This design was run with modified .lib files in place of the original ASAP7 PDK's. Gate delays, capacitances and power were changed (see the excerpt below), so these are not the results of the original ASAP7. The PDK's .lef, .gds and wire RC files are unchanged.

File: config.mk
export PLATFORM = asap7
export DESIGN_NAME = json_decode_arbiter
export DESIGN_NICKNAME = d
export VERILOG_FILES = /design/src/rtl/json_hw_pkg.sv /design/src/rtl/rr_picker.sv /design/src/rtl/json_decode_arbiter.sv
export SDC_FILE = /design/constraint.sdc
export NUM_CORES = 1
export LEC_CHECK = 0
export BUFFER_PORTS_ARGS = -buffer_cell BUFx3_ASAP7_75t_R
export CORE_UTILIZATION = 50
export CORNER = TC
export DETAILED_ROUTE_END_ITERATION = 6
export PLACE_DENSITY = 0.83
export SYNTH_ARGS = -nofsm -noshare
export SYNTH_HDL_FRONTEND = slang
export SYNTH_SLANG_ARGS = --single-unit
export TC_NLDM_LIB_FILES = /design/modified/asap7sc7p5t_AO_RVT_TT_nldm_211120.lib /design/modified/asap7sc7p5t_INVBUF_RVT_TT_nldm_220122.lib /design/modified/asap7sc7p5t_OA_RVT_TT_nldm_211120.lib /design/modified/asap7sc7p5t_SIMPLE_RVT_TT_nldm_211120.lib /design/modified/asap7sc7p5t_SEQ_RVT_TT_nldm_220123.lib
File: constraint.sdc
# times in ps, capacitances in fF
create_clock -name clk -period 719 [get_ports clk]
set_clock_uncertainty 15 [all_clocks]
set_input_delay 35.95 -clock clk [delete_from_list [all_inputs] [get_ports clk]]
set_output_delay 35.95 -clock clk [all_outputs]
set_load 1 [all_outputs]
File: src/rtl/json_hw_pkg.sv
// json_hw_pkg: shared types and codes for the JSON decode hardware
package json_hw_pkg;
  localparam int ERR_KIND_W = 4;
  localparam int IDX_MAX_W = 32;
  localparam logic [ERR_KIND_W-1:0] ERR_NONE = 4'h0;
  localparam logic [ERR_KIND_W-1:0] ERR_UNEXPECTED_CHAR = 4'h1;
  localparam logic [ERR_KIND_W-1:0] ERR_UNEXPECTED_END = 4'h2;
  localparam logic [ERR_KIND_W-1:0] ERR_BAD_NUMBER = 4'h3;
  localparam logic [ERR_KIND_W-1:0] ERR_BAD_STRING = 4'h4;
  localparam logic [ERR_KIND_W-1:0] ERR_BAD_ESCAPE = 4'h5;
  localparam logic [ERR_KIND_W-1:0] ERR_DEPTH = 4'h6;
  localparam logic [ERR_KIND_W-1:0] ERR_TRAILING = 4'h7;
  localparam logic [ERR_KIND_W-1:0] ERR_ARB_TIMEOUT = 4'hF;
  typedef enum logic [2:0] {IDLE, STREAM, DRAIN, WAIT_RSP, RSP} arb_state_t;
  typedef struct packed {
    logic ok;
    logic [ERR_KIND_W-1:0] kind;
    logic [IDX_MAX_W-1:0] idx;
  } dec_result_t;
endpackage

File: src/rtl/rr_picker.sv
// rr_picker: combinational round-robin pick of the first request at or after ptr
module rr_picker #(
  parameter int N = 4
) (
  input  logic [N-1:0]         req,
  input  logic [$clog2(N)-1:0] ptr,
  output logic [$clog2(N)-1:0] grant,
  output logic                 any
);
  localparam int W = $clog2(N);
  // scan from farthest to nearest so the nearest requester overwrites
  always_comb begin
    grant = '0;
    for (int k = N - 1; k >= 0; k--) begin
      if (req[W'((int'(ptr) + k) % N)]) grant = W'((int'(ptr) + k) % N);
    end
  end
  assign any = |req;
endmodule

File: src/rtl/json_decode_arbiter.sv
// json_decode_arbiter: round-robin document-level sharing of one JSON decoder
module json_decode_arbiter
  import json_hw_pkg::*;
#(
  parameter int N_REQ = 4,
  parameter int IDX_W = 16,
  parameter int TIMEOUT = 1024
) (
  input  logic                  clk,
  input  logic                  rst,
  input  logic [N_REQ-1:0]      req_valid,
  output logic [N_REQ-1:0]      req_ready,
  input  logic [N_REQ*8-1:0]    req_data,
  input  logic [N_REQ-1:0]      req_last,
  output logic                  dec_valid,
  input  logic                  dec_ready,
  output logic [7:0]            dec_data,
  output logic                  dec_last,
  output logic                  dec_abort,
  input  logic                  dec_done,
  input  logic                  dec_ok,
  input  logic [ERR_KIND_W-1:0] dec_err_kind,
  input  logic [IDX_W-1:0]      dec_err_idx,
  output logic [N_REQ-1:0]      rsp_valid,
  input  logic [N_REQ-1:0]      rsp_ready,
  output logic                  rsp_ok,
  output logic [ERR_KIND_W-1:0] rsp_err_kind,
  output logic [IDX_W-1:0]      rsp_err_idx,
  output logic                  busy
);
  localparam int PW = $clog2(N_REQ);
  localparam int CW = $clog2(TIMEOUT);
  localparam logic [CW-1:0] CNT_MAX = CW'(TIMEOUT - 1);
  localparam logic [PW-1:0] LAST_REQ = PW'(N_REQ - 1);
  arb_state_t state, nxt;
  logic [PW-1:0] owner, rr_ptr, pick;
  logic [CW-1:0] cnt;
  logic any, xfer, last_xfer, timeout, take_done;
  dec_result_t res;
  rr_picker #(.N(N_REQ)) u_pick (
    .req  (req_valid),
    .ptr  (rr_ptr),
    .grant(pick),
    .any  (any)
  );
  assign xfer = state == STREAM && req_valid[owner] && dec_ready;
  assign last_xfer = xfer && req_last[owner];
  assign take_done = dec_done && (state == STREAM || state == WAIT_RSP);
  assign timeout = state == WAIT_RSP && cnt == CNT_MAX && !dec_done;
  // owner's stream passes through in STREAM, is swallowed in DRAIN; result shown only in RSP
  always_comb begin
    req_ready = '0;
    req_ready[owner] = (state == STREAM && dec_ready) || state == DRAIN;
    rsp_valid = '0;
    rsp_valid[owner] = state == RSP;
    dec_valid = state == STREAM && req_valid[owner];
    dec_data = state == STREAM ? req_data[owner*8 +: 8] : '0;
    dec_last = state == STREAM && req_last[owner];
    dec_abort = timeout;
    rsp_ok = state == RSP && res.ok;
    rsp_err_kind = state == RSP ? res.kind : '0;
    rsp_err_idx = state == RSP ? res.idx[IDX_W-1:0] : '0;
    busy = state != IDLE;
  end
  // next-state: an early decoder result diverts to DRAIN unless the last byte goes this cycle
  always_comb begin
    nxt = state;
    unique case (state)
      IDLE:     nxt = any ? STREAM : IDLE;
      STREAM:   nxt = dec_done ? (last_xfer ? RSP : DRAIN) : (last_xfer ? WAIT_RSP : STREAM);
      DRAIN:    nxt = req_valid[owner] && req_last[owner] ? RSP : DRAIN;
      WAIT_RSP: nxt = dec_done || timeout ? RSP : WAIT_RSP;
      RSP:      nxt = rsp_ready[owner] ? IDLE : RSP;
      default:  nxt = IDLE;
    endcase
  end
  // state register
  always_ff @(posedge clk or posedge rst) begin
    if (rst) state <= IDLE;
    else state <= nxt;
  end
  // grant owner, rotate pointer past the finished owner, time the result, latch it
  always_ff @(posedge clk or posedge rst) begin
    if (rst) begin
      owner <= '0;
      rr_ptr <= '0;
      cnt <= '0;
      res <= '0;
    end else begin
      if (state == IDLE && any) owner <= pick;
      if (state == RSP && rsp_ready[owner]) rr_ptr <= owner == LAST_REQ ? '0 : owner + 1'b1;
      cnt <= last_xfer ? '0 : state == WAIT_RSP ? cnt + 1'b1 : cnt;
      if (take_done) res <= '{ok: dec_ok, kind: dec_err_kind, idx: IDX_MAX_W'(dec_err_idx)};
      else if (timeout) res <= '{ok: 1'b0, kind: ERR_ARB_TIMEOUT, idx: '1};
    end
  end
endmodule

File: asap7_excerpts/config.mk
# From asap7/config.mk (excerpt)
# A value set with ?= is a default, which the design's own settings replace.
export DONT_USE_CELLS          = *x1p*_ASAP7* *xp*_ASAP7*
export DONT_USE_CELLS          += SDF* ICG*
export PLACE_DENSITY ?= 0.60
export MIN_ROUTING_LAYER       ?= M2
export MIN_CLK_ROUTING_LAYER   ?= M4
export MAX_ROUTING_LAYER       ?= M7
File: asap7_excerpts/tech.lef
# From asap7/lef/asap7_tech_1x_201209.lef (excerpt)
LAYER M2
  TYPE ROUTING ;
  DIRECTION HORIZONTAL ;
  WIDTH 0.018 ;
  PITCH 0.045 0.036 ;
END M2
LAYER M3
  TYPE ROUTING ;
  DIRECTION VERTICAL ;
  PITCH 0.036 ;
  WIDTH 0.018 ;
END M3
LAYER M4
  TYPE ROUTING ;
  DIRECTION HORIZONTAL ;
  PITCH 0.048 ;
  WIDTH 0.024 ;
END M4
LAYER M5
  TYPE ROUTING ;
  DIRECTION VERTICAL ;
  PITCH 0.048 ;
  WIDTH 0.024 ;
END M5
LAYER M6
  TYPE ROUTING ;
  DIRECTION HORIZONTAL ;
  PITCH 0.064 ;
  WIDTH 0.032 ;
END M6
LAYER M7
  TYPE ROUTING ;
  DIRECTION VERTICAL ;
  PITCH 0.064 ;
  WIDTH 0.032 ;
  TYPE ROUTING ;
  DIRECTION VERTICAL ;
END M7
# From asap7/lef/asap7sc7p5t_28_R_1x_220121a.lef (excerpt)
SITE asap7sc7p5t
  CLASS CORE ;
  SIZE 0.054 BY 0.270 ;
END asap7sc7p5t
File: asap7_excerpts/setRC.tcl
# From asap7/setRC.tcl (excerpt)
# kohm/um and fF/um, for estimates until the routed wires are extracted.
set_layer_rc -layer M2 -resistance 4.62311E-02 -capacitance 1.84542E-01
set_layer_rc -layer M3 -resistance 3.63251E-02 -capacitance 1.53955E-01
set_layer_rc -layer M4 -resistance 2.03083E-02 -capacitance 1.89434E-01
set_layer_rc -layer M5 -resistance 1.93005E-02 -capacitance 1.71593E-01
set_layer_rc -layer M6 -resistance 1.18619E-02 -capacitance 1.76146E-01
set_layer_rc -layer M7 -resistance 1.25311E-02 -capacitance 1.47030E-01
set_wire_rc -signal -resistance 3.23151E-02 -capacitance 1.73323E-01
set_wire_rc -clock -resistance 5.13971E-02 -capacitance 1.44549E-01
File: asap7_excerpts/modified/cells.lib
/* Modified .lib (not the original ASAP7 values) */
/* Excerpt of the modified library that the flow read. Cells: for some kinds of gate, the type with
   the most total area after synthesis of the first run. Some cells of the worst setup path after
   layout of the first run are included. Delay tables are given for some arcs of that path, cut to
   the rows and columns near its slews and loads. Where several tables fit an arc's edges, the
   slowest sets its delay; tables that set no delay on this path are left out. The other tables are
   samples, cut to their first index points. Units and nominal conditions, the same in each file,
   are given once. Everything else is left out. */
/* /design/modified/asap7sc7p5t_AO_RVT_TT_nldm_211120.lib (modified) */
library (asap7sc7p5t_AO_RVT_TT_nldm_211120) {
  delay_model : table_lookup;
  capacitive_load_unit (1,ff);
  leakage_power_unit : "1pW";
  time_unit : "1ps";
  voltage_unit : "1V";
  nom_voltage : 0.7;
  lu_table_template (delay_template_7x7_x1) {
    variable_1 : input_net_transition;
    variable_2 : total_output_net_capacitance;
  }
  power_lut_template (power_template_7x7_x1) {
    variable_1 : input_transition_time;
    variable_2 : total_output_net_capacitance;
  }
  cell (AO32x1_ASAP7_75t_R) {
    area : 0.11664;
    pin (Y) {
      direction : output;
      function : "(A1 * A2 * A3) + (B1 * B2)";
      timing () {
        related_pin : "B1";
        timing_sense : positive_unate;
        timing_type : combinational;
        when : "(A1 * A2 * !A3 * B2)";
        cell_fall (delay_template_7x7_x1) {
          index_1 ("160, 320");
          index_2 ("0.72, 1.44");
          values ( \
            "67.8564, 72.0292", \
            "88.0751, 92.8155" \
          );
        }
      }
    }
    pin (A1) {
      direction : input;
      capacitance : 0.728479;
    }
    pin (A2) {
      direction : input;
      capacitance : 0.604464;
    }
    pin (A3) {
      direction : input;
      capacitance : 0.674724;
    }
    pin (B1) {
      direction : input;
      capacitance : 0.642424;
    }
    pin (B2) {
      direction : input;
      capacitance : 0.581643;
    }
  }
  cell (AOI22x1_ASAP7_75t_R) {
    area : 0.1458;
    leakage_power () {
      value : 216.901;
    }
    pin (Y) {
      direction : output;
      function : "(!A1 * !B1) + (!A1 * !B2) + (!A2 * !B1) + (!A2 * !B2)";
      internal_power () {
        related_pin : "B2";
        when : "(!A1 * !A2 * B1)";
        rise_power (power_template_7x7_x1) {
          index_1 ("5, 10");
          index_2 ("0.72, 1.44, 2.88");
          values ( \
            "0.343959, 0.347204, 0.350116", \
            "0.33734, 0.341357, 0.345582" \
          );
        }
      }
    }
    pin (A1) {
      direction : input;
      capacitance : 1.55331;
    }
    pin (A2) {
      direction : input;
      capacitance : 1.74793;
    }
    pin (B1) {
      direction : input;
      capacitance : 1.41731;
    }
    pin (B2) {
      direction : input;
      capacitance : 1.62596;
    }
  }
}
/* /design/modified/asap7sc7p5t_INVBUF_RVT_TT_nldm_220122.lib (modified) */
library (asap7sc7p5t_INVBUF_RVT_TT_nldm_211120) {
  lu_table_template (delay_template_7x7_x1) {
    variable_1 : input_net_transition;
    variable_2 : total_output_net_capacitance;
  }
  cell (BUFx2_ASAP7_75t_R) {
    area : 0.0729;
    leakage_power () {
      value : 195.089;
    }
    pin (Y) {
      direction : output;
      function : "A";
      timing () {
        related_pin : "A";
        timing_sense : positive_unate;
        timing_type : combinational;
        cell_fall (delay_template_7x7_x1) {
          index_1 ("10, 20");
          index_2 ("1.44, 2.88, 5.76");
          values ( \
            "24.7898, 28.5664, 35.0404", \
            "29.3162, 32.9875, 39.3791" \
          );
        }
      }
    }
    pin (A) {
      direction : input;
      capacitance : 0.774705;
    }
  }
  cell (INVx1_ASAP7_75t_R) {
    area : 0.04374;
    leakage_power () {
      value : 78.7846;
    }
    pin (Y) {
      direction : output;
      function : "!A";
      timing () {
        related_pin : "A";
        timing_sense : negative_unate;
        timing_type : combinational;
        cell_rise (delay_template_7x7_x1) {
          index_1 ("5, 10");
          index_2 ("0.72, 1.44");
          values ( \
            "6.07829, 8.6603", \
            "7.65544, 10.222" \
          );
        }
      }
    }
    pin (A) {
      direction : input;
      capacitance : 0.843102;
    }
  }
}
/* /design/modified/asap7sc7p5t_OA_RVT_TT_nldm_211120.lib (modified) */
library (asap7sc7p5t_OA_RVT_TT_nldm_211120) {
  lu_table_template (delay_template_7x7_x1) {
    variable_1 : input_net_transition;
    variable_2 : total_output_net_capacitance;
  }
  cell (OA211x2_ASAP7_75t_R) {
    area : 0.11664;
    leakage_power () {
      value : 188.551;
    }
    pin (Y) {
      direction : output;
      function : "(A1 * B * C) + (A2 * B * C)";
    }
    pin (A1) {
      direction : input;
      capacitance : 0.507616;
    }
    pin (A2) {
      direction : input;
      capacitance : 0.537584;
    }
    pin (B) {
      direction : input;
      capacitance : 0.409564;
    }
    pin (C) {
      direction : input;
      capacitance : 0.420632;
    }
  }
  cell (OA21x2_ASAP7_75t_R) {
    area : 0.10206;
    pin (Y) {
      direction : output;
      function : "(A1 * B) + (A2 * B)";
      timing () {
        related_pin : "A2";
        timing_sense : positive_unate;
        timing_type : combinational;
        cell_fall (delay_template_7x7_x1) {
          index_1 ("40, 80");
          index_2 ("23.04, 46.08, 92.16");
          values ( \
            "92.9827, 141.138, 236.85", \
            "105.028, 153.069, 248.904" \
          );
        }
      }
    }
    pin (A1) {
      direction : input;
      capacitance : 0.576871;
    }
    pin (A2) {
      direction : input;
      capacitance : 0.608287;
    }
    pin (B) {
      direction : input;
      capacitance : 0.59556;
    }
  }
}
/* /design/modified/asap7sc7p5t_SIMPLE_RVT_TT_nldm_211120.lib (modified) */
library (asap7sc7p5t_SIMPLE_RVT_TT_nldm_211120) {
  lu_table_template (delay_template_7x7_x1) {
    variable_1 : input_net_transition;
    variable_2 : total_output_net_capacitance;
  }
  power_lut_template (power_template_7x7_x1) {
    variable_1 : input_transition_time;
    variable_2 : total_output_net_capacitance;
  }
  cell (AND2x2_ASAP7_75t_R) {
    area : 0.08748;
    leakage_power () {
      value : 179.743;
    }
    pin (Y) {
      direction : output;
      function : "(A * B)";
      timing () {
        related_pin : "A";
        timing_sense : positive_unate;
        timing_type : combinational;
        cell_rise (delay_template_7x7_x1) {
          index_1 ("5, 10, 20");
          index_2 ("1.44, 2.88");
          values ( \
            "17.0708, 20.2186", \
            "18.1349, 21.2732", \
            "20.1629, 23.2959" \
          );
        }
      }
      internal_power () {
        related_pin : "B";
        rise_power (power_template_7x7_x1) {
          index_1 ("5, 10, 20");
          index_2 ("1.44, 2.88");
          values ( \
            "0.134825, 0.140928", \
            "0.132221, 0.138257", \
            "0.12753, 0.131033" \
          );
        }
      }
    }
    pin (A) {
      direction : input;
      capacitance : 0.599324;
    }
    pin (B) {
      direction : input;
      capacitance : 0.652639;
    }
  }
  cell (NAND2x1_ASAP7_75t_R) {
    area : 0.08748;
    leakage_power () {
      value : 155.1;
    }
    pin (Y) {
      direction : output;
      function : "(!A) + (!B)";
      timing () {
        related_pin : "A";
        timing_sense : negative_unate;
        timing_type : combinational;
        cell_rise (delay_template_7x7_x1) {
          index_1 ("5, 10");
          index_2 ("0.72, 1.44");
          values ( \
            "10.0658, 12.9411", \
            "11.7297, 14.6994" \
          );
        }
      }
    }
    pin (A) {
      direction : input;
      capacitance : 1.38626;
    }
    pin (B) {
      direction : input;
      capacitance : 1.38646;
    }
  }
  cell (NOR2x1_ASAP7_75t_R) {
    area : 0.08748;
    leakage_power () {
      value : 146.892;
    }
    pin (Y) {
      direction : output;
      function : "(!A * !B)";
      timing () {
        related_pin : "A";
        timing_sense : negative_unate;
        timing_type : combinational;
        cell_rise (delay_template_7x7_x1) {
          index_1 ("5, 10");
          index_2 ("0.72, 1.44");
          values ( \
            "13.0096, 16.9424", \
            "15.1173, 19.0811" \
          );
        }
      }
    }
    pin (A) {
      direction : input;
      capacitance : 1.3218;
    }
    pin (B) {
      direction : input;
      capacitance : 1.34268;
    }
  }
  cell (OR2x2_ASAP7_75t_R) {
    area : 0.08748;
    leakage_power () {
      value : 183.227;
    }
    pin (Y) {
      direction : output;
      function : "(A) + (B)";
      timing () {
        related_pin : "B";
        timing_sense : positive_unate;
        timing_type : combinational;
        cell_fall (delay_template_7x7_x1) {
          index_1 ("40, 80");
          index_2 ("1.44, 2.88, 5.76");
          values ( \
            "53.8911, 59.5219, 68.8016", \
            "67.4811, 73.3633, 82.9361" \
          );
        }
      }
    }
    pin (A) {
      direction : input;
      capacitance : 0.709404;
    }
    pin (B) {
      direction : input;
      capacitance : 0.72907;
    }
  }
  cell (OR5x2_ASAP7_75t_R) {
    area : 0.13122;
    pin (Y) {
      direction : output;
      function : "(A) + (B) + (C) + (D) + (E)";
      timing () {
        related_pin : "D";
        timing_sense : positive_unate;
        timing_type : combinational;
        cell_fall (delay_template_7x7_x1) {
          index_1 ("20, 40, 80");
          index_2 ("1.44, 2.88, 5.76");
          values ( \
            "94.2028, 102.647, 115.756", \
            "99.8931, 108.308, 121.518", \
            "109.671, 118.17, 131.387" \
          );
        }
      }
    }
    pin (A) {
      direction : input;
      capacitance : 0.723947;
    }
    pin (B) {
      direction : input;
      capacitance : 0.657269;
    }
    pin (C) {
      direction : input;
      capacitance : 0.654688;
    }
    pin (D) {
      direction : input;
      capacitance : 0.656813;
    }
    pin (E) {
      direction : input;
      capacitance : 0.70867;
    }
  }
  cell (TIEHIx1_ASAP7_75t_R) {
    area : 0.04374;
    leakage_power () {
      value : 0.850528;
    }
    pin (H) {
      direction : output;
      function : "1";
    }
  }
  cell (XOR2x2_ASAP7_75t_R) {
    area : 0.16038;
    leakage_power () {
      value : 315.869;
    }
    pin (Y) {
      direction : output;
      function : "(A * !B) + (!A * B)";
      timing () {
        related_pin : "A";
        timing_sense : positive_unate;
        timing_type : combinational;
        when : "!B";
        cell_rise (delay_template_7x7_x1) {
          index_1 ("5, 10, 20");
          index_2 ("1.44, 2.88");
          values ( \
            "34.9399, 40.8656", \
            "36.7697, 42.6913", \
            "40.1624, 46.0563" \
          );
        }
      }
    }
    pin (A) {
      direction : input;
      capacitance : 1.08659;
    }
    pin (B) {
      direction : input;
      capacitance : 1.147;
    }
  }
}
/* /design/modified/asap7sc7p5t_SEQ_RVT_TT_nldm_220123.lib (modified) */
library (asap7sc7p5t_SEQ_RVT_TT_nldm_220123) {
  lu_table_template (delay_template_7x7) {
    variable_1 : input_net_transition;
    variable_2 : total_output_net_capacitance;
  }
  power_lut_template (passive_power_template_7x1) {
    variable_1 : input_transition_time;
  }
  cell (DFFASRHQNx1_ASAP7_75t_R) {
    area : 0.37908;
    leakage_power () {
      value : 516.513;
    }
    pin (QN) {
      direction : output;
      function : "IQN";
      timing () {
        related_pin : "CLK";
        timing_sense : non_unate;
        timing_type : rising_edge;
        cell_fall (delay_template_7x7) {
          index_1 ("40, 80, 160");
          index_2 ("1.44, 2.88, 5.76");
          values ( \
            "94.3682, 106.824, 125.231", \
            "105.627, 118.087, 136.498", \
            "121.002, 133.444, 151.856" \
          );
        }
      }
    }
    pin (CLK) {
      direction : input;
      capacitance : 0.620285;
      internal_power () {
        when : "(!D * !RESETN * !SETN * !QN)";
        rise_power (passive_power_template_7x1) {
          index_1 ("5, 10, 20");
          values ( \
            "0.18958, 0.187517, 0.184052" \
          );
        }
      }
    }
    pin (D) {
      direction : input;
      capacitance : 0.75265;
    }
    pin (RESETN) {
      direction : input;
      capacitance : 0.991319;
    }
    pin (SETN) {
      direction : input;
      capacitance : 1.44646;
    }
    ff (IQN,IQNN) {
      clear : "!SETN";
      clocked_on : "CLK";
      next_state : "!D";
      preset : "!RESETN";
    }
  }
}
Results with the modified .lib:
== Cells and area after synthesis of the first run, for the excerpt's cell types ==
{| class="wikitable"
|+ Instances and area
! cell type !! number !! area (um^2)
|-
| DFFASRHQNx1 || 38 || 14.405
|-
| AOI22x1 || 22 || 3.208
|-
| AND2x2 || 24 || 2.100
|-
| NOR2x1 || 23 || 2.012
|-
| INVx1 || 42 || 1.837
|-
| OA211x2 || 14 || 1.633
|-
| OR2x2 || 13 || 1.137
|-
| BUFx2 || 15 || 1.094
|-
| NAND2x1 || 12 || 1.050
|-
| XOR2x2 || 4 || 0.642
|-
| OA21x2 || 5 || 0.510
|-
| AO32x1 || 3 || 0.350
|-
| OR5x2 || 2 || 0.262
|-
| TIEHIx1 || 1 || 0.044
|-
| other types (12) || 69 || 6.736
|-
| total || 287 || 37.019
|}

== Slew, load and delay along the final worst setup path of the first run ==
With extracted wires. A load is pins plus wire; the timer also models wire resistance, so a delay can differ from the table's value at that load.

* Path kind: flip-flop to flip-flop
* Launch clock arrival: 73.8 ps

{| class="wikitable"
|+ Arc by arc
! cell type !! pins !! edges !! wire delay to the input (ps) !! slew at the input (ps) !! output load (fF) !! cell delay (ps) !! arrival at the output (ps)
|-
| DFFASRHQNx1 || CLK->QN || rise->fall || 0.0 || 49.6 || 4.89 || 122.1 || 195.9
|-
| OR2x2 || B->Y || fall->fall || 0.4 || 73.6 || 1.56 || 65.7 || 262.0
|-
| OR5x2 || D->Y || fall->fall || 0.1 || 21.9 || 5.56 || 115.2 || 377.4
|-
| OR5x2 || D->Y || fall->fall || 0.4 || 59.6 || 5.72 || 125.9 || 503.6
|-
| OA21x2 || A2->Y || fall->fall || 0.5 || 59.8 || 32.25 || 111.2 || 615.3
|-
| AO32x1 || B1->Y || fall->fall || 1.6 || 162.9 || 0.83 || 68.8 || 685.8
|-
| BUFx2 || A->Y || fall->fall || 0.1 || 17.3 || 0.87 || 26.6 || 712.4
|}

* Data arrival time: 712.5 ps
* Required time: 779.9 ps
* Setup slack: 67.4 ps

Results with the modified .lib:
==> impl_metrics.tcl, run 1 <==
set metrics [dict create \
    grt_pass1_vias 3245 \
    synth_top_area_share_pct 38.9 \
    max-cap-violations 0 \
    dieArea_um2 112 \
    coreArea_um2 71.4 \
    clockBufferDepth 2 \
    worst_path_dominant_cell_family "simple AND/OR/NAND/NOR gates" \
    areaGrowthSynthToFinish_pct 48.4 \
    vias 3416 \
    busiest_layer "M2" \
    synth_commonest_cells "INVx1 (42), DFFASRHQNx1 (38), AND2x2 (24)" \
    grt_max_degree 39 \
    finalCritPeriodShare_pct 90.6 \
    slew_headroom_pct 35.7 \
    cts.sinks 38 \
    timing.final.ws_setup_ps 67.4 \
    ctsHtreeMaxLevel 2 \
    critPathBufInv 1 \
    start_util_pct 51.8 \
    worst_pin_slew_ps 206 \
    synth.most_common_cell "INVx1" \
    critPathMaxStageDelay_ps 126 \
    synth_top_cell_by_area "DFFASRHQNx1" \
    stdcell_area_um2 55.0 \
    cp-end-kind "flop" \
    synth_cells 287 \
    initialDrtViolationCount 59 \
    final_max_slew_viol_count 0 \
    p_seq_share_pct 29.9 \
    min_period_ps 652 \
    m3_usage_pct 21.1 \
    drt-total-wl_um 944 \
    use_m4_pct 6.02 \
    p_sw_share_pct 50.9 \
    fin_nets 567 \
    clockRootBuffer "BUFx2" \
    cts_resized 0 \
    numCtsBuffers 5 \
    cts_tree "built" \
    clk_pin_slew_ps 54 \
    rows 31 \
    place_hpwl_um 646 \
    dr.pass1.iters 4 \
    dieWidth_um 10.6 \
    die_height_um 10.6 \
    vdd_ir_drop_max_mv 1.62 \
    max_clock_freq_ghz 1.53 \
    postCtsSetupBuffers 0 \
    ys_seq_elements 38 \
    p_switching_mw 0.178 \
    synthArstFlopShare_pct 100 \
    port_buffers 109 \
    powerDensity_mw_per_mm2 6340 \
    grt_util_all_layers_pct 10.5 \
    path_max_fanout 21 \
    p_leak_nw 64.4 \
    finalSetupViolCount 0 \
    stdcell_count 561 \
    crit_path_top_delay_cell "OR5x2" \
    power.internal_mw 0.171 \
    cp.required_ps 780 \
    synthTopCellsByArea "DFFASRHQNx1 (39%), AOI22x1 (8.7%), AND2x2 (5.7%)" \
    hold_buffers 70 \
    dp_cells 483 \
    finalSetupTns_ps 0 \
    outcome "complete, no violations" \
    io_pins 110 \
    cp_common_cell "OR5x2" \
    avgSynthCellArea_um2 0.129 \
    totalPowerFinal_mw 0.349 \
    grt_pass1_wl_um 1540 \
    cp-start-kind "flop" \
    clockPowerShare_pct 11.4 \
    crit_arrival_ps 712 \
    placed_area_um2 49.0 \
    post_route_cells_drive_above_1_share_pct 51.3 \
    gp_congestion 0.550 \
    crit_type "reg2reg" \
    detail-route-antenna-nets 0 \
    route.detailed.drc 0 \
    clk_latency_ps 75 \
    dp_slack_ps 99.7 \
    synth_flop_cell "DFFASRHQNx1" \
    vias_per_cell 6.09 \
    p_comb_share_pct 58.7 \
    m2_usage_pct 22.1 \
    routedWlPerCell_um 1.68 \
    yosysWarnings 1 \
    crit_chain "OR2x2 > OR5x2 > OR5x2 > OA21x2 > AO32x1 > BUFx2" \
    ys_seq_area_share_pct 38.9 \
    antenna_cells 0 \
    synth_area_um2 37.0 \
    hold_viol 0 \
    globalRoute.totalOverflow 0 \
    worstHoldPathType "in2async" \
    synth_cell_types 26 \
    rsz0062_at_grt "false" \
]
## per-layer routing
metal	wire [um]	vias to the layer above
M6	0	0
M1	-	1356
M4	178	22
M7	0	-
M3	439	308
M5	17	0
M2	310	1730
## power groups by stage
stage | Clock, mW | Combinational, mW | Sequential (mW)
after floorplan | 0 | 0.162 | 0.0991
after global placement | 0 | 0.193 | 0.104
after detailed placement | 0 | 0.195 | 0.105
after CTS | 0.0396 | 0.203 | 0.103
after global routing | 0.0415 | 0.215 | 0.106
final | 0.0397 | 0.204 | 0.104
## tightest hold or removal path, stage by stage
cell	delay [ps]
BUFx2	19
BUFx3	21
INVx1	7
BUFx3	75
## path summary, 6_finish.rpt
path                       cells past startpoint  slack (ps)         start       end
hold / removal                                 4         0.5           rst   res[11]
min in group clk                               4           3  req_valid[0]  owner[0]
setup reg to reg                               6          67      state[1]   res[36]
hold reg to reg                                1          73       res[14]   res[14]
setup / recovery                               6          67      state[1]   res[36]
max in group asynchronous                      4         634           rst    res[2]
## cell type report
class                           instances  area [um^2]
Multi-Input combinational cell        189         19.3
Tie cell                               38         1.66
Clock buffer                            8        0.816
Fill cell                             315         16.5
Timing Repair Buffer                  184         15.1
Tap cell                               62         1.81
Sequential cell                        38         14.4
Inverter                               42         1.84
## sequential cells by signal, indices dropped and copies added, names as in the netlist
name,count
rr_ptr,2
cnt,10
res,21
state,3
owner,2
## kinds of logic after synthesis
family                 share of synthesized area [%]
XOR/XNOR                                        2.17
other                                          0.118
AND/OR/NAND/NOR                                 26.2
flip-flops                                      38.9
buffers and inverters                           8.70
AO/OA/AOI/OAI                                   23.9
## placed cells by master (no fill, tap or decap), drive strengths merged
| cell | n |
|---|---|
| AND2 | 24 |
| AND3 | 19 |
| AND4 | 1 |
| AO21 | 22 |
| AO22 | 1 |
| AO221 | 2 |
| AO32 | 3 |
| AOI21 | 1 |
| AOI22 | 22 |
| BUF | 192 |
| DFFASRHQN | 38 |
| INV | 42 |
| NAND2 | 12 |
| NOR2 | 23 |
| OA21 | 5 |
| OA211 | 14 |
| OAI21 | 6 |
| OR2 | 13 |
| OR3 | 9 |
| OR4 | 2 |
| OR5 | 5 |
| TIEHI | 38 |
| XNOR2 | 1 |
| XOR2 | 4 |
## stage by stage
step | hold WS [ps] | utilization, %
after floorplan | 24.6 | -
after CTS | 2.19 | 76.9
after detailed placement | 44.7 | 68.7
after global routing | 0.811 | 76.9
final | 0.469 | 76.9
after global placement | 44.7 | 68.7
No activity file was read; power rests on OpenSTA's default activity.
==> inputs of run 2 (changes only) <==
--- a/config.mk
+++ b/config.mk
@@ -12,5 +12,7 @@
 export PLACE_DENSITY = 0.83
 export SYNTH_ARGS = -nofsm -noshare
 export SYNTH_HDL_FRONTEND = slang
+export SYNTH_HIERARCHICAL = 1
+export SYNTH_MINIMUM_KEEP_SIZE = 0
 export SYNTH_SLANG_ARGS = --single-unit
 export TC_NLDM_LIB_FILES = /design/modified/asap7sc7p5t_AO_RVT_TT_nldm_211120.lib /design/modified/asap7sc7p5t_INVBUF_RVT_TT_nldm_220122.lib /design/modified/asap7sc7p5t_OA_RVT_TT_nldm_211120.lib /design/modified/asap7sc7p5t_SIMPLE_RVT_TT_nldm_211120.lib /design/modified/asap7sc7p5t_SEQ_RVT_TT_nldm_220123.lib
Results with the modified .lib:
==> impl_metrics.tcl, run 2 <==
set metrics [dict create \
    io_pins 110 \
    synth_top_cell_by_area "DFFASRHQNx1" \
    fin_hold_ws_ps 0.835 \
    synth_area_um2 37.0 \
    rows 31 \
    vdd_ir_drop_max_mv 1.94 \
    yosysWarnings 33 \
    clockRootBuffer "BUFx2" \
    crit_type "reg2reg" \
    areaGrowthSynthToFinish_pct 47.9 \
    synth_cells 291 \
    postCtsSetupBuffers 0 \
    cts_tree "built" \
    finalCritPeriodShare_pct 84.4 \
    worst_pin_slew_ps 240 \
    stdcell_count 562 \
    crit_path_top_delay_cell "DFFASRHQNx1" \
    initialDrtViolationCount 121 \
    cp.depth 5 \
    most-common-layout-cells "BUFx3 (114), BUFx2 (71), INVx1 (43), DFFASRHQNx1 (38), TIEHIx1 (38)" \
    synthArstFlopShare_pct 100 \
    crit_arrival_ps 671 \
    clk_pin_slew_ps 59 \
    ys_seq_area_share_pct 38.9 \
    worst_path_dominant_cell_family "simple AND/OR/NAND/NOR gates" \
    max-cap-violations 0 \
    numCtsBuffers 5 \
    fin_nets 568 \
    dr.pass1.iters 4 \
    vias 3446 \
    finalSetupTns_ps 0 \
    cts.sinks 38 \
    synthTopCellsByArea "DFFASRHQNx1 (39%), AOI22x1 (8.3%), AND2x2 (6.4%)" \
    outcome "complete, no violations" \
    clockBufferDepth 2 \
    grt_pass1_wl_um 1570 \
    dieWidth_um 10.6 \
    p_leak_nw 65.6 \
    synth_cell_types 28 \
    antenna_cells 0 \
    synth_commonest_cells "INVx1 (43), DFFASRHQNx1 (38), AND2x2 (27), NOR2x1 (27), AO21x1 (22)" \
    totalPowerFinal_mw 0.360 \
    rsz0062_at_grt "false" \
    post_route_cells_drive_above_1_share_pct 51.2 \
    gp_congestion 0.526 \
    cp_common_cell "OR5x2" \
    grt_max_degree 39 \
    routedWlPerCell_um 1.71 \
    coreArea_um2 71.4 \
    ys_seq_elements 38 \
    final_common_cell "BUFx3" \
    cp.required_ps 784 \
    start_util_pct 51.8 \
    synth_top_area_share_pct 38.9 \
    critPathMaxStageDelay_ps 136 \
    powerDensity_mw_per_mm2 6570 \
    synth.most_common_cell "INVx1" \
    grt_pass1_vias 3360 \
    globalRoute.totalOverflow 0 \
    final_max_slew_viol_count 0 \
    min_period_ps 607 \
    regMostFlops "res" \
    finalSetupViolCount 0 \
    place_hpwl_um 637 \
    slew_headroom_pct 25.1 \
    route.detailed.drc 0 \
    drt-total-wl_um 962 \
    crit_chain "OR5x2 > OR5x2 > OA21x2 > AO22x1 > BUFx2" \
    clk_latency_ps 77 \
    detail-route-antenna-nets 0 \
    die_height_um 10.6 \
    hold_viol 0 \
    ctsHtreeMaxLevel 2 \
    dp_cells 488 \
    largest_reg_flops 21 \
    grt_util_all_layers_pct 10.7 \
    ff2ff_path_depth 5 \
    vias_per_cell 6.13 \
    synth_flop_cell "DFFASRHQNx1" \
    dieArea_um2 112 \
    cp-end-kind "flop" \
    path_max_fanout 21 \
    critPathBufInv 1 \
    max_clock_freq_ghz 1.65 \
    top_regs "res x21, cnt x10, state x3" \
    cp-start-kind "flop" \
    port_buffers 109 \
    worstHoldPathType "in2async" \
    avgSynthCellArea_um2 0.127 \
]
## run 2: changes by cell type after synthesis, moves of 2 or more
cell     previous run  this run
OA211x2            14        17
AO32x1              3         1
OR4x1               2         5
AND3x1             19        17
XOR2x2              4         2
AND2x2             24        27
OAI21x1             6         2
NAND2x1            12        17
OR2x2              13        11
OR3x1               9         6
NOR2x1             23        27
## run 2: final cells by class
type | count | area [um^2]
clock buffer | 7 | 0.744
clock inverter | 1 | 0.0875
timing repair buffer | 180 | 14.8
sequential | 38 | 14.4
inverter | 45 | 2.03
tap | 62 | 1.81
multi-input combinational | 191 | 19.2
fill | 337 | 16.7
tie | 38 | 1.66
## run 2: stage by stage
stage                     setup WS (ps)  area [um^2]  utilization [%]
after floorplan                     207         38.6                -
after global placement              160         49.1             68.8
after detailed placement            156         49.1             68.8
after CTS                           116         54.7             76.7
after global routing               92.8         54.7             76.7
final                               112         54.7             76.7
## run 2: power by group
| part | switching, mW | internal (mW) | leakage (nW) |
|---|---|---|---|
| sequential | 0.0412 | 0.0680 | 12.0 |
| clock | 0.0270 | 0.0139 | 1.43 |
| combinational | 0.119 | 0.0901 | 52.1 |
## run 2: timing repair
item | CTS | global route
gates resized for setup | 0 | 0
hold buffers | 66 | 0
hold endpoints to repair | 62 | 0
## run 2: worst paths after layout
| path | slack (ps) | from | endpoint |
|---|---|---|---|
| worst max-delay path | 112 | state[1] | res[36] |
| worst min-delay path | 0.8 | rst | cnt[9] |
| worst max register to register | 112 | state[1] | res[36] |
| worst min register to register | 67 | rr_ptr[1] | rr_ptr[1] |
| max in group asynchronous | 632 | rst | res[8] |
| min in group clk | 4 | req_valid[3] | owner[1] |
## run 2: tightest hold or removal path, cell delays in order
cell	delay (ps)
BUFx2	19
BUFx3	21
INVx1	8
BUFx3	76
## run 2: per-layer routing
layer	GRT usage [%]	wire length, um	up-vias
M7	0	0	-
M6	0	0	0
M5	3.02	38	0
M4	6.02	170	47
M3	22.3	472	322
M2	21.2	280	1722
M1	-	-	1355
## run 2: cell families after synthesis
group | synth area share (%)
AO/OA/AOI/OAI | 22.9
XOR/XNOR | 0.866
buffers and inverters | 9.02
flip-flops | 38.9
other | 0.118
AND/OR/NAND/NOR | 28.2
==> inputs of run 3 (changes only) <==
--- a/config.mk
+++ b/config.mk
@@ -6,10 +6,10 @@
 export NUM_CORES = 1
 export LEC_CHECK = 0
 export BUFFER_PORTS_ARGS = -buffer_cell BUFx3_ASAP7_75t_R
-export CORE_UTILIZATION = 50
+export CORE_UTILIZATION = 46
 export CORNER = TC
 export DETAILED_ROUTE_END_ITERATION = 6
-export PLACE_DENSITY = 0.83
+export PLACE_DENSITY = 0.81
 export SYNTH_ARGS = -nofsm -noshare
 export SYNTH_HDL_FRONTEND = slang
 export SYNTH_HIERARCHICAL = 1
==> constraint.sdc (replaced) <==
# times in ps, capacitances in fF
create_clock -name clk -period 549 [get_ports clk]
set_clock_uncertainty 15 [all_clocks]
set_input_delay 27.45 -clock clk [delete_from_list [all_inputs] [get_ports clk]]
set_output_delay 27.45 -clock clk [all_outputs]
set_load 1 [all_outputs]
Results with the modified .lib:
==> impl_metrics.tcl, run 3 (synthesized netlist as in run 2, its figures left out) <==
set metrics [dict create \
    outcome "complete, no violations" \
    cp_common_cell "OR5x2" \
    fin_nets 583 \
    clk_latency_ps 75 \
    critPathBufInv 0 \
    routedWlPerCell_um 1.64 \
    die_height_um 11.0 \
    m3_usage_pct 19.3 \
    top_regs "res x21, cnt x10, state x3" \
    clk_pin_slew_ps 51 \
    cp-end-kind "flop" \
    hold_viol 0 \
    worst_path_dominant_cell_family "simple AND/OR/NAND/NOR gates" \
    clockRootBuffer "BUFx2" \
    finalSetupTns_ps 0 \
    min_period_ps 540 \
    coreArea_um2 77.0 \
    grt_max_degree 35 \
    crit_type "reg2reg" \
    cts.sinks 38 \
    worstHoldPathType "in2reg" \
    start_util_pct 48.1 \
    gp_congestion 0.556 \
    areaGrowthSynthToFinish_pct 50.9 \
    vdd_ir_drop_max_mv 2.39 \
    powerDensity_mw_per_mm2 8350 \
    ctsHtreeMaxLevel 2 \
    regMostFlops "res" \
    io_pins 110 \
    critPathMaxStageDelay_ps 115 \
    numCtsBuffers 5 \
    slew_headroom_pct 36.9 \
    crit_path_top_delay_cell "DFFASRHQNx1" \
    final_max_slew_viol_count 0 \
    most-common-layout-cells "BUFx3 (124), BUFx2 (77), INVx1 (43), DFFASRHQNx1 (38), TIEHIx1 (38)" \
    worst_pin_slew_ps 202 \
    utilization_pct 72.6 \
    busiest_layer "M2" \
    stdcell_area_um2 55.9 \
    grt_pass1_vias 3395 \
    max-cap-violations 0 \
    route.detailed.drc 0 \
    finalSetupViolCount 0 \
    clockBufferDepth 2 \
    largest_reg_flops 21 \
    m2_usage_pct 21.1 \
    rows 32 \
    dieArea_um2 120 \
    grt_pass1_wl_um 1570 \
    max_clock_freq_ghz 1.85 \
    globalRoute.totalOverflow 0 \
    grt_util_all_layers_pct 9.87 \
    dr.pass1.iters 2 \
    cp.required_ps 582 \
    crit_arrival_ps 573 \
    cp-start-kind "flop" \
    vias_per_cell 5.92 \
    use_m4_pct 5.42 \
    crit_chain "OR5x2 > OR5x2 > OA21x2 > AOI22x1" \
    rsz0062_at_grt "false" \
    port_buffers 109 \
    post_route_cells_drive_above_1_share_pct 52.6 \
    final_common_cell "BUFx3" \
    place_hpwl_um 671 \
    p_leak_nw 67.9 \
    antenna_cells 0 \
    vias 3429 \
    placed_area_um2 49.9 \
    finalCritPeriodShare_pct 98.4 \
    initialDrtViolationCount 73 \
    detail-route-antenna-nets 0 \
    path_max_fanout 21 \
    cts_resized 0 \
    dieWidth_um 11.0 \
    cts_tree "built" \
    drt-total-wl_um 949 \
]
==> run 3: cell type report <==
class | instances | area [um^2]
Clock buffer | 7 | 0.510
Clock inverter | 1 | 0.0729
Fill cell | 371 | 21.1
Inverter | 45 | 2.03
Multi-Input combinational cell | 191 | 19.2
Sequential cell | 38 | 14.4
Tap cell | 64 | 1.87
Tie cell | 38 | 1.66
Timing Repair Buffer | 195 | 16.1
==> run 3: power by group <==
part	internal, mW	leakage [nW]	switching, mW
registers	0.0889	12.0	0.0419
clock network	0.0104	0.801	0.0326
logic	0.124	55.1	0.168
total	0.223	67.9	0.243
==> run 3: what timing repair did <==
item                       4_1_cts  5_1_grt
setup buffers                    0        3
hold endpoints to repair        59        0
setup endpoints to repair        0        8
hold buffers                    70        0
==> run 3: through the flow <==
| stage | worst slack [ps] | power [mW] | hold WS (ps) | instances |
|---|---|---|---|---|
| global route | 0.773 | 0.485 | 4.57 | 579 |
| floorplan | 36.8 | 0.348 | 16.1 | 328 |
| global placement | 35.1 | 0.408 | 14.1 | 498 |
| finish | 8.74 | 0.466 | 7.09 | 579 |
| detailed placement | 26.0 | 0.412 | 15.0 | 498 |
| CTS | 11.5 | 0.462 | 5.00 | 576 |
==> run 3: path summary, 6_finish.rpt <==
path,from,to,slack [ps],cells after the start
max reg2reg,cnt[0],res[4],9,4
max,cnt[0],res[4],9,4
max in group asynchronous,rst,state[2],427,6
min in group asynchronous,rst,res[15],12,6
min reg2reg,rr_ptr[1],rr_ptr[1],70,1
min,dec_err_idx[9],res[9],7,6
==> run 3: layer usage <==
metal  share of wire, %  routed length, um
M7                    0                  0
M5                  2.8                 27
M2                   35                335
M6                    0                  0
M4                   15                143
M3                   47                443
==> run 3: worst reg2reg max path, stage by stage (launching register included) <==
cell	delay (ps)
DFFASRHQNx1	115
OR5x2	108
OR5x2	114
OA21x2	110
AOI22x1	52
